===== config.mk =====
export PLATFORM = ihp-sg13g2
export DESIGN_NAME = node_frame_feeder
export DESIGN_NICKNAME = d
export VERILOG_FILES = /design/src/rtl/node_frame_feeder_pkg.sv /design/src/rtl/node_frame_feeder.sv
export SDC_FILE = /design/constraint.sdc
export NUM_CORES = 1
export LEC_CHECK = 0
export CELL_PAD_IN_SITES_DETAIL_PLACEMENT = 2
export CELL_PAD_IN_SITES_GLOBAL_PLACEMENT = 2
export CORE_ASPECT_RATIO = 1.1
export CORE_MARGIN = 18
export CORE_UTILIZATION = 40
export CTS_CLUSTER_DIAMETER = 40
export CTS_CLUSTER_SIZE = 7
export DETAILED_ROUTE_END_ITERATION = 6
export DONT_BUFFER_PORTS = 1
export PLACE_DENSITY = 0.89
export SLEW_MARGIN = 0
export SYNTH_ARGS = -nofsm -noshare
export SYNTH_HDL_FRONTEND = slang
export SYNTH_SLANG_ARGS = --single-unit

===== constraint.sdc =====
create_clock -name clk -period 2.21 [get_ports clk]
set_clock_uncertainty 0.1 [all_clocks]
set_input_delay 0.3315 -clock clk [delete_from_list [all_inputs] [get_ports clk]]
set_output_delay 0.3315 -clock clk [all_outputs]
set_load 0.02 [all_outputs]

===== src/rtl/node_frame_feeder_pkg.sv =====
// Shared constants, frame layout and state encoding for the Huffman node feeder.
package node_frame_feeder_pkg;

   localparam int unsigned DEPTH      = 256;
   localparam int unsigned NUM_W      = 9;
   localparam int unsigned WEIGHT_W   = 27;
   localparam int unsigned NODE_W     = NUM_W + WEIGHT_W;
   localparam int unsigned ADDR_W     = $clog2(DEPTH);

   localparam logic [WEIGHT_W-1:0] MAX_WEIGHT = {WEIGHT_W{1'b1}};

   localparam int unsigned NUM_MSB    = NODE_W - 1;
   localparam int unsigned NUM_LSB    = WEIGHT_W;
   localparam int unsigned WEIGHT_MSB = WEIGHT_W - 1;
   localparam int unsigned WEIGHT_LSB = 0;

   typedef enum logic [2:0] {
      StIdle,
      StFetch,
      StStream,
      StWaitSort,
      StDone
   } state_e;

   function automatic logic [NODE_W-1:0] make_frame(input logic [NUM_W-1:0]    num,
                                                    input logic [WEIGHT_W-1:0] weight);
      logic [NODE_W-1:0] frame;
      frame                        = '0;
      frame[NUM_MSB:NUM_LSB]       = num;
      frame[WEIGHT_MSB:WEIGHT_LSB] = weight;
      return frame;
   endfunction

endpackage


===== src/rtl/node_frame_feeder.sv =====
// Reads the symbol histogram and streams one burst of node frames into the selection
// network, then counts the sorted nodes coming back and signals completion.
module node_frame_feeder
   import node_frame_feeder_pkg::*;
#(
   parameter int unsigned ZERO_AS_MAX = 1
) (
   input  logic                clk,
   input  logic                rstN,
   input  logic                start,
   output logic                busy,
   output logic                done,
   output logic                hist_rd_en,
   output logic [ADDR_W-1:0]   hist_addr,
   input  logic [WEIGHT_W-1:0] hist_rdata,
   output logic                net_wr,
   output logic [NODE_W-1:0]   net_in,
   input  logic                net_valid_in,
   output logic [NUM_W-1:0]    nonzero_cnt
);

   localparam logic [ADDR_W-1:0] ADDR_LAST = ADDR_W'(DEPTH - 1);
   localparam logic [NUM_W-1:0]  RET_FULL  = NUM_W'(DEPTH);

   state_e              state_q, state_d;
   logic                done_q, done_d;
   logic                rd_en_q, rd_en_d;
   logic [ADDR_W-1:0]   addr_q, addr_d;
   logic [ADDR_W-1:0]   frame_cnt_q, frame_cnt_d;
   logic                net_wr_q, net_wr_d;
   logic [NODE_W-1:0]   net_in_q, net_in_d;
   logic [NUM_W-1:0]    nz_cnt_q, nz_cnt_d;
   logic [NUM_W-1:0]    ret_cnt_q, ret_cnt_d;

   logic                start_ok;
   logic                counting;
   logic [WEIGHT_W-1:0] weight;

   always_ff @(posedge clk or negedge rstN) begin
      if (!rstN) begin
         state_q     <= StIdle;
         done_q      <= 1'b0;
         rd_en_q     <= 1'b0;
         addr_q      <= '0;
         frame_cnt_q <= '0;
         net_wr_q    <= 1'b0;
         net_in_q    <= '0;
         nz_cnt_q    <= '0;
         ret_cnt_q   <= '0;
      end else begin
         state_q     <= state_d;
         done_q      <= done_d;
         rd_en_q     <= rd_en_d;
         addr_q      <= addr_d;
         frame_cnt_q <= frame_cnt_d;
         net_wr_q    <= net_wr_d;
         net_in_q    <= net_in_d;
         nz_cnt_q    <= nz_cnt_d;
         ret_cnt_q   <= ret_cnt_d;
      end
   end

   // The first cycle of StDone is the done cycle; a start there is still ignored.
   assign start_ok = start && ((state_q == StIdle) || ((state_q == StDone) && !done_q));
   assign counting = (state_q == StStream) || (state_q == StWaitSort);
   assign weight   = ((ZERO_AS_MAX != 0) && (hist_rdata == '0)) ? MAX_WEIGHT : hist_rdata;

   always_comb begin
      state_d     = state_q;
      done_d      = 1'b0;
      rd_en_d     = rd_en_q;
      addr_d      = addr_q;
      frame_cnt_d = frame_cnt_q;
      net_wr_d    = 1'b0;
      net_in_d    = '0;
      nz_cnt_d    = nz_cnt_q;
      ret_cnt_d   = ret_cnt_q;

      if (counting && net_valid_in && (ret_cnt_q != RET_FULL)) begin
         ret_cnt_d = ret_cnt_q + 1'b1;
      end

      unique case (state_q)
         StIdle, StDone: begin
            if (start_ok) begin
               state_d     = StFetch;
               rd_en_d     = 1'b1;
               addr_d      = '0;
               frame_cnt_d = '0;
               nz_cnt_d    = '0;
               ret_cnt_d   = '0;
            end
         end
         StFetch: begin
            state_d = StStream;
            addr_d  = addr_q + 1'b1;
         end
         StStream: begin
            // Data arriving now belongs to the address issued one cycle earlier.
            net_wr_d    = 1'b1;
            net_in_d    = make_frame(NUM_W'(frame_cnt_q), weight);
            frame_cnt_d = frame_cnt_q + 1'b1;
            if (hist_rdata != '0) begin
               nz_cnt_d = nz_cnt_q + 1'b1;
            end
            if (addr_q == ADDR_LAST) begin
               rd_en_d = 1'b0;
            end else begin
               addr_d = addr_q + 1'b1;
            end
            if (frame_cnt_q == ADDR_LAST) begin
               state_d = StWaitSort;
            end
         end
         StWaitSort: begin
            if (ret_cnt_d == RET_FULL) begin
               state_d = StDone;
               done_d  = 1'b1;
            end
         end
         default: begin
            state_d = StIdle;
         end
      endcase
   end

   assign busy        = (state_q == StFetch) || (state_q == StStream) ||
                        (state_q == StWaitSort) || done_q;
   assign done        = done_q;
   assign hist_rd_en  = rd_en_q;
   assign hist_addr   = addr_q;
   assign net_wr      = net_wr_q;
   assign net_in      = net_in_q;
   assign nonzero_cnt = nz_cnt_q;

endmodule


==> impl_metrics.csv, run 1 <==
group,metric,value,unit
die,dieArea,0.0257,mm^2
cts,clockBufferDepth,2,
critical_path,critPathBufInv,1,
run_status,violations,"fanout limit",
global_route,antenna_found_initial,0,
synth,synth.area.mux_share,1.76,%
synth,synth_top_area_cell,"dfrbpq_1",
critical_path,path_cells,"buf_1 > nor2_2 > nand3_1 > a22oi_1 > nand2_1 > a21o_1",
cts,clk_latency,0.33,ns
synth,syn-num-nets,344,
detailed_routing,via_per_inst,6.78,
die,fp.dieW,155,um
pwr,power,4.47,mW
pwr,peakVddDrop,0.00556,V
global_route,grt_pass1_wl,18.8,mm
detailed_routing,drt_iter0_markers,108,
cts,cts_tree,"built",
synth,synth-xor-area-share,2.82,%
cts,cts-root-buf,"buf_4",
layout,final_cells,351,
synth,avgSynthCellArea,19.8,um^2
synth,synth.most_common_cell,"dfrbpq_1",
layout,antenna_cells,0,
synth,synthTopCellsByCount,"dfrbpq_1, a21o_1, o21ai_1",
cts,clkTransAtPathRegs,0.03,ns
critical_path,worstPathMaxFanout,8,
sta,relSlewSlack,86.4,%
critical_path,critPathKind,"register to register",
synth,ys_seq_area_share,59.4,%
sta,drv_fanout,1,
synth,synth_cells,313,
synth,synth_top_area_share,59.4,%
detailed_routing,num_vias,2379,
sta,worst_pin_slew,0.342,ns
critical_path,r2r_setup_slack,0.54,ns
layout,syn2layout_area_growth,9.01,%
detailed_routing,postRouteWirelength,12.2,mm
synth,ys_top_cells_by_area,"dfrbpq_1, a21o_1, o21ai_1",
critical_path,worstSetupStartpointType,"register",
placement,gp_congestion,0.550,
sta,setup_violations,0,
flow_run,drv_cap,0,
cts,cts_made_buffers,17,
global_route,grt_use_total,6.62,%
placement,numPortBuffers,0,
critical_path,crit_path_max_incr_delay,0.38,ns
cts,cts-htree-levels,4,
placement,post_dp_cell_area,0.00616,mm^2
detailed_routing,dr.pass1.iters,4,
synth,syn-cell-area,0.00618,mm^2
sta,fin_crit,1.67,ns
cts,cts_sinks,75,
cts,cts_resized,0,
detailed_routing,wire_per_inst,34.9,um
hold_path,hold_class,"primary input to asynchronous set/reset pin",
critical_path,crit_family,"simple AND/OR/NAND/NOR gates",
die,rows,34,
global_route,grt_max_degree,76,
sta,slew_viol_final,0,
synth,synth-compound-area-share,12.2,%
placement,placed_cells,319,
layout,final_area,0.00674,mm^2
synth,ys_ff_latch,75,
layout,final_layout_size_suffix_gt1_share,8.55,%
synth,synth-simple-area-share,19.9,%
cts,cts_setup_buffers,0,
pwr,leakagePower,559,nW
cts,hold_buffers,0,
synth,yosysWarnings,1,
pwr,p_per_area,663,mW/mm^2
placement,dpl.hpwl,8.78,mm
global_route,overflow,0,
sta,setup_tns,0,ns
die,start_util,40.7,%
critical_path,crit_slowest_cell,"a22oi_1",
critical_path,worst_setup_path_end_kind,"register",
detailed_routing,ant_nets,0,
die,die_h,166,um
sta,hold_viol,0,
critical_path,arrival,1.79,ns
global_route,grt_pass1_vias,2526,
sta,rsz0062_at_grt,"false",
detailed_routing,drc_errors,0,
die,ios,88,
synth,synth_comb_area_leader,"simple AND/OR/NAND/NOR gates",
synth,synth_cell_type_count,35,
layout,nNetsFinal,379,
sta,final.period_utilization,75.7,%
sta,fmax,597,MHz
run_status,outcome,"complete, but fails checks",
synth,synth_flop_cell,"dfrbpq_1",
die,core-area,0.0152,mm^2
critical_path,required,2.32,ns
die,tap_cells,0,
==> layout by cell type, fill, tap and decap left out <==
cell type,n
a21oi_1,12
tielo,1
nor2_2,1
nor2b_2,1
a21o_1,31
o21ai_1,24
xor2_1,7
nand2b_1,7
nand2_1,21
or3_1,6
buf_4,1
nor2b_1,1
buf_8,16
nor2_1,23
dfrbpq_1,75
nor4_2,6
nand4_1,8
and3_1,5
inv_4,1
and2_1,15
xnor2_1,5
a22oi_1,2
nor3_2,2
and4_1,2
nor4_1,4
inv_1,14
nand3_1,12
nor3_1,7
dlygate4sd3_1,10
nand3b_1,1
buf_1,20
nand2b_2,1
a21oi_2,1
or2_1,2
mux2_1,6
==> flip-flops by register name (all words and copies together), names as in the netlist <==
| register | cells |
|---|---|
| net_in | 35 |
| nonzero_cnt | 9 |
| ret_cnt_q | 9 |
| frame_cnt_q | 8 |
| hist_addr | 8 |
| state_q | 3 |
| done | 1 |
| hist_rd_en | 1 |
| net_wr | 1 |
==> logic make-up after synthesis <==
group / Yosys count
buffers and inverters: 24
flip-flops: 75
other: 1
AO/OA/AOI/OAI: 70
AND/OR/NAND/NOR: 125
multiplexers: 6
XOR/XNOR: 12
==> area by class of cell <==
| class | count | area [um^2] |
|---|---|---|
| Multi-Input combinational cell | 213 | 2270 |
| Sequential cell | 75 | 3670 |
| Clock buffer | 17 | 392 |
| Fill cell | 937 | 8440 |
| Clock inverter | 5 | 27.2 |
| Tie cell | 1 | 7.26 |
| Timing Repair Buffer | 30 | 308 |
| Inverter | 10 | 59.9 |
==> per-layer routing <==
metal | vias to the layer above | track usage, % | wire, um
Metal1 | 1224 | - | -
Metal2 | 1147 | 18.1 | 7300
Metal3 | 8 | 9.37 | 4910
Metal4 | 0 | 0 | 28
Metal5 | - | 0 | 0
==> final timing paths <==
path	end	cells after the start	start
worst max register to register	hist_addr[5]	6	state_q[0]
min in group clk	net_in[23]	1	hist_rdata[23]
worst min register to register	net_in[32]	1	frame_cnt_q[5]
worst max-delay path	hist_addr[5]	6	state_q[0]
worst min-delay path	done	0	rstN
max in group asynchronous	net_in[17]	0	rstN
==> metrics by stage <==
| stage | hold slack, ns | setup slack, ns | utilization [%] |
|---|---|---|---|
| CTS | 0.00759 | 0.522 | 43.3 |
| finish | 0.00651 | 0.536 | 44.4 |
| floorplan | 0.172 | 0.822 | - |
| global route | 0.00000958 | 0.353 | 44.4 |
| global placement | 0.197 | 0.628 | 40.6 |
| detailed placement | 0.197 | 0.545 | 40.6 |
==> power by group <==
| part | switching [mW] | internal, mW | total [mW] |
|---|---|---|---|
| Combinational | 0.398 | 0.340 | 0.738 |
| Clock | 0.360 | 0.552 | 0.912 |
| Sequential | 0.420 | 2.40 | 2.82 |
| Total | 1.18 | 3.29 | 4.47 |
(Power assumes the default switching activity.)
==> inputs of run 2 (changes only) <==
- CORE_UTILIZATION: 40 -> 37
- PLACE_DENSITY: 0.89 -> 0.87
- clock period: 2.21 -> 1.4 ns (I/O delays scaled with it)
==> impl_metrics.csv, run 2 (synthesis results as in run 1) <==
group,metric,value,unit
sta,slew_viol_final,0,
cts,cts_sinks,75,
die,start_util,38.0,%
sta,setup_violations,0,
sta,hold_viol,75,
die,dieArea,0.0273,mm^2
critical_path,critPathKind,"register to register",
critical_path,crit_slowest_cell,"dfrbpq_1",
detailed_routing,drc_errors,0,
sta,fmax,758,MHz
sta,fin_crit,1.32,ns
layout,final_common_cell,"dfrbpq_1",
sta,final.period_utilization,94.2,%
cts,cts_tree,"built",
critical_path,worstSetupStartpointType,"register",
critical_path,rr_startpoint,"state_q[0]",
run_status,outcome,"complete, but fails checks",
global_route,grt_pass1_vias,2656,
layout,largest_reg_flops,35,
global_route,grt_use_total,6.62,%
critical_path,r2r-end,"hist_addr[2]",
detailed_routing,via_per_inst,6.47,
layout,seqCellArea,0.00368,mm^2
pwr,leakagePower,602,nW
detailed_routing,wire_per_inst,34.3,um
critical_path,r2r_cells,7,
cts,clkTransAtPathRegs,0.03,ns
critical_path,worstPathMaxFanout,6,
layout,syn2layout_area_growth,17.0,%
global_route,grt_pass1_wl,20.0,mm
cts,cts-root-buf,"buf_4",
critical_path,critPathBufInv,3,
detailed_routing,postRouteWirelength,13.3,mm
layout,final_cell_mix,"dfrbpq_1, a21o_1, dlygate4sd3_1",
sta,setup_tns,0,ns
layout,final_cells,389,
die,ios,88,
sta,drv_fanout,1,
detailed_routing,ant_nets,0,
sta,worst_pin_slew,0.318,ns
detailed_routing,drt_iter0_markers,141,
placement,gp_congestion,0.489,
sta,relSlewSlack,87.3,%
pwr,p_per_area,995,mW/mm^2
cts,clk_latency,0.33,ns
pwr,power,7.20,mW
layout,antenna_cells,0,
critical_path,required,1.51,ns
sta,hold-worst-slack,-0.117,ns
die,die_h,172,um
pwr,peakVddDrop,0.00809,V
placement,placed_cells,334,
cts,cts_made_buffers,17,
placement,numPortBuffers,0,
critical_path,crit_family,"buffers and inverters",
critical_path,crit_top_cell,"buf_1",
global_route,antenna_found_initial,0,
hold_path,hold_class,"primary input to asynchronous set/reset pin",
die,core-area,0.0163,mm^2
cts,hold_buffers,29,
layout,fillCellCount,1016,
detailed_routing,dr.pass1.iters,4,
critical_path,crit_path_max_incr_delay,0.24,ns
layout,nNetsFinal,417,
critical_path,worst_setup_path_end_kind,"register",
layout,final_layout_size_suffix_gt1_share,10.8,%
die,fp.dieW,159,um
critical_path,path_cells,"buf_4 > xor2_1 > nand2b_1 > buf_1 > buf_1 > o21ai_1 > a21o_1",
die,tap_cells,0,
global_route,grt_max_degree,76,
layout,multi_input_area,0.00227,mm^2
critical_path,r2r_setup_slack,0.08,ns
global_route,overflow,0,
run_status,violations,"hold timing, fanout limit",
flow_run,drv_cap,0,
detailed_routing,num_vias,2516,
placement,dpl.hpwl,8.98,mm
cts,clockBufferDepth,2,
critical_path,arrival,1.43,ns
cts,cts-htree-levels,4,
die,rows,35,
run 2: power breakdown:
group          switching [mW]  total, mW  internal (mW)
logic                   0.790       1.43          0.637
clock network           0.566       1.44          0.870
registers               0.548       4.34           3.79
run 2: routing by layer:
| layer | vias up | track usage, % | wire length [um] |
|---|---|---|---|
| Metal4 | 0 | 0 | 50 |
| Metal2 | 1201 | 19.9 | 8540 |
| Metal1 | 1301 | - | - |
| Metal5 | - | 0 | 0 |
| Metal3 | 14 | 8.25 | 4750 |
run 2: repair_timing:
item	in CTS	in global routing
setup endpoints to repair	23	40
pin swaps	0	2
hold endpoints to repair	104	75
setup buffers	0	4
gates resized for setup	4	4
run 2: worst max path at each step:
stage	startpoint	endpoint	slack, ns	cells past startpoint
after detailed placement	state_q[1]	net_in[10]	-0.02	6
after global placement	hist_rdata[4]	net_in[1]	0.03	6
after CTS	state_q[1]	nonzero_cnt[3]	0.01	7
final	state_q[0]	hist_addr[2]	0.08	7
after floorplan	state_q[1]	nonzero_cnt[6]	0.10	7
after global routing	state_q[0]	hist_addr[2]	-0.03	7
run 2: cell type report:
| class | instances | area share (%) |
|---|---|---|
| multi-input cells | 213 | 31.4 |
| inverters | 10 | 0.827 |
| flip-flops and latches | 75 | 50.8 |
| clock inverters | 5 | 0.376 |
| clock buffers | 17 | 5.42 |
| tie cells | 1 | 0.100 |
| repair buffers | 68 | 11.1 |
run 2: metrics by stage:
stage / area (um^2) / utilization [%] / hold slack [ns] / setup slack, ns
after floorplan: 6180 / - / 0.172 / 0.104
after global placement: 6290 / 38.7 / 0.197 / 0.0285
after detailed placement: 6290 / 38.7 / 0.202 / -0.0246
after CTS: 7190 / 44.2 / -0.0948 / 0.0102
after global routing: 7240 / 44.5 / -0.0960 / -0.0345
final: 7240 / 44.5 / -0.117 / 0.0809
==> inputs of run 3 (changes only) <==
- SETUP_SLACK_MARGIN: not set -> 0.1
==> impl_metrics.csv, run 3 (synthesis results as in run 1) <==
group,metric,value,unit
detailed_routing,drt_iter0_markers,125,
critical_path,crit_path_end,"nonzero_cnt[2]",
cts,cts_sinks,75,
placement,placed_cells,334,
pwr,power.switching,1.94,mW
layout,fin_util,46.4,%
detailed_routing,ant_nets,0,
critical_path,critPathKind,"register to register",
hold_path,hold_class,"primary input to register",
sta,worst_slack,0.152,ns
pwr,peakVddDrop,0.0177,V
layout,final_area,0.00754,mm^2
pwr,clock_power_share,19.7,%
placement,post_dp_cell_area,0.00629,mm^2
critical_path,r2r_setup_slack,0.15,ns
sta,rsz0062_at_grt,"true",
sta,hold_viol,0,
critical_path,r2r-end,"nonzero_cnt[2]",
die,fp.dieW,159,um
placement,numPortBuffers,0,
layout,final_cells,412,
cts,cts_tree,"built",
die,start_util,38.0,%
layout,fillCellCount,998,
critical_path,crit_slowest_cell,"dfrbpq_2",
layout,final_cell_mix,"dfrbpq_1, buf_1, dlygate4sd3_1",
cts,clkTransAtPathRegs,0.03,ns
cts,cts-htree-levels,4,
global_route,overflow,0,
critical_path,worst_setup_path_end_kind,"register",
critical_path,required,1.51,ns
global_route,grt_pass1_vias,2704,
sta,slew_viol_final,0,
pwr,comb_power_share,20.8,%
critical_path,r2r_cells,7,
sta,setup_tns,0,ns
sta,drv_fanout,5,
run_status,outcome,"complete, but fails checks",
detailed_routing,via_per_inst,6.37,
sta,final.period_utilization,89.2,%
die,ios,88,
layout,nNetsFinal,440,
run_status,violations,"fanout limit",
critical_path,worstSetupStartpointType,"register",
sta,fin_crit,1.25,ns
global_route,grt_max_degree,76,
cts,cts_made_buffers,17,
global_route,antenna_found_initial,0,
die,core-area,0.0163,mm^2
pwr,p_per_area,966,mW/mm^2
placement,gp_congestion,0.489,
die,dieArea,0.0273,mm^2
placement,pre_cts_slack,-0.0246,ns
cts,clk_latency,0.33,ns
die,tap_cells,0,
detailed_routing,postRouteWirelength,13.9,mm
pwr,switching_share,26.6,%
critical_path,path_cells,"nor2b_2 > nand2b_2 > nor4_2 > buf_8 > buf_1 > nor3_2 > mux2_1",
cts,cts-root-buf,"buf_4",
critical_path,crit_path_max_incr_delay,0.20,ns
sta,worst_pin_slew,0.776,ns
sta,relSlewSlack,69.0,%
detailed_routing,drc_errors,0,
layout,final_layout_size_suffix_gt1_share,14.1,%
flow_run,drv_cap,0,
detailed_routing,num_vias,2623,
layout,final_common_cell,"dfrbpq_1",
critical_path,crit_start,"state_q[1]",
layout,largest_reg_flops,35,
detailed_routing,dr.pass1.iters,4,
die,rows,35,
layout,antenna_cells,0,
layout,syn2layout_area_growth,21.9,%
sta,fmax,801,MHz
placement,dpl.hpwl,8.98,mm
critical_path,arrival,1.36,ns
pwr,pwr-share-seq,59.5,%
global_route,grt_pass1_wl,20.2,mm
critical_path,rr_startpoint,"state_q[1]",
critical_path,worstPathMaxFanout,7,
die,die_h,172,um
detailed_routing,wire_per_inst,33.7,um
sta,setup_violations,0,
pwr,leakagePower,590,nW
global_route,grt_use_total,6.68,%
cts,clockBufferDepth,2,
pwr,internal-power,5.34,mW
[run 3: final cells by class]
cell class	instances	area [um^2]	share of cell area, %
Multi-Input combinational cell	213	2280	30.3
Tie cell	1	7.26	0.0962
Clock inverter	5	27.2	0.361
Sequential cell	75	3680	48.8
Timing Repair Buffer	91	1090	14.5
Clock buffer	17	392	5.20
Inverter	10	59.9	0.794
[run 3: routing by layer]
metal	up-vias	track usage, %	wire length (um)
Metal4	0	0.103	189
Metal1	1348	-	-
Metal3	25	8.32	4970
Metal5	-	0	0
Metal2	1250	20.0	8730
[run 3: critical path: cells and delay by family (launching register included)]
kind                   cells  cell delay (ns)
multiplexers               1             0.13
flip-flops                 1             0.20
AND/OR/NAND/NOR            4             0.48
buffers and inverters      2             0.22
[run 3: worst min-delay path by stage]
stage / from / end / slack [ns] / cells past startpoint
detailed placement: frame_cnt_q[5] / net_in[32] / 0.20 / 1
CTS: rstN / ret_cnt_q[2] / -0.09 / 0
global route: start / ret_cnt_q[5] / 0.03 / 2
finish: start / ret_cnt_q[5] / 0.04 / 2
global placement: frame_cnt_q[5] / net_in[32] / 0.20 / 1
floorplan: frame_cnt_q[7] / frame_cnt_q[7] / 0.17 / 1
[run 3: power groups by stage]
| stage | Sequential, mW | Combinational, mW | Clock, mW |
|---|---|---|---|
| 2_1_floorplan | 4.33 | 0.898 | 0 |
| 3_3_place_gp | 4.35 | 1.24 | 0 |
| 3_5_place_dp | 4.37 | 1.32 | 0 |
| 4_1_cts | 4.35 | 1.42 | 1.46 |
| 5_1_grt | 4.40 | 1.69 | 1.56 |
| 6_report | 4.34 | 1.52 | 1.43 |
[run 3: timing repair]
item / in CTS / in global routing
gates resized for setup: 9 / 16
setup endpoints to repair: 39 / 52
hold buffers: 29 / 6
setup buffers: 5 / 16
pin swaps: 2 / 13
hold endpoints to repair: 104 / 48
[run 3: per-stage QoR]
| step | hold WS, ns | power, mW |
|---|---|---|
| finish | 0.0392 | 7.29 |
| global route | 0.0348 | 7.65 |
| CTS | -0.0948 | 7.23 |
| detailed placement | 0.202 | 5.69 |
| global placement | 0.197 | 5.59 |
| floorplan | 0.172 | 5.23 |
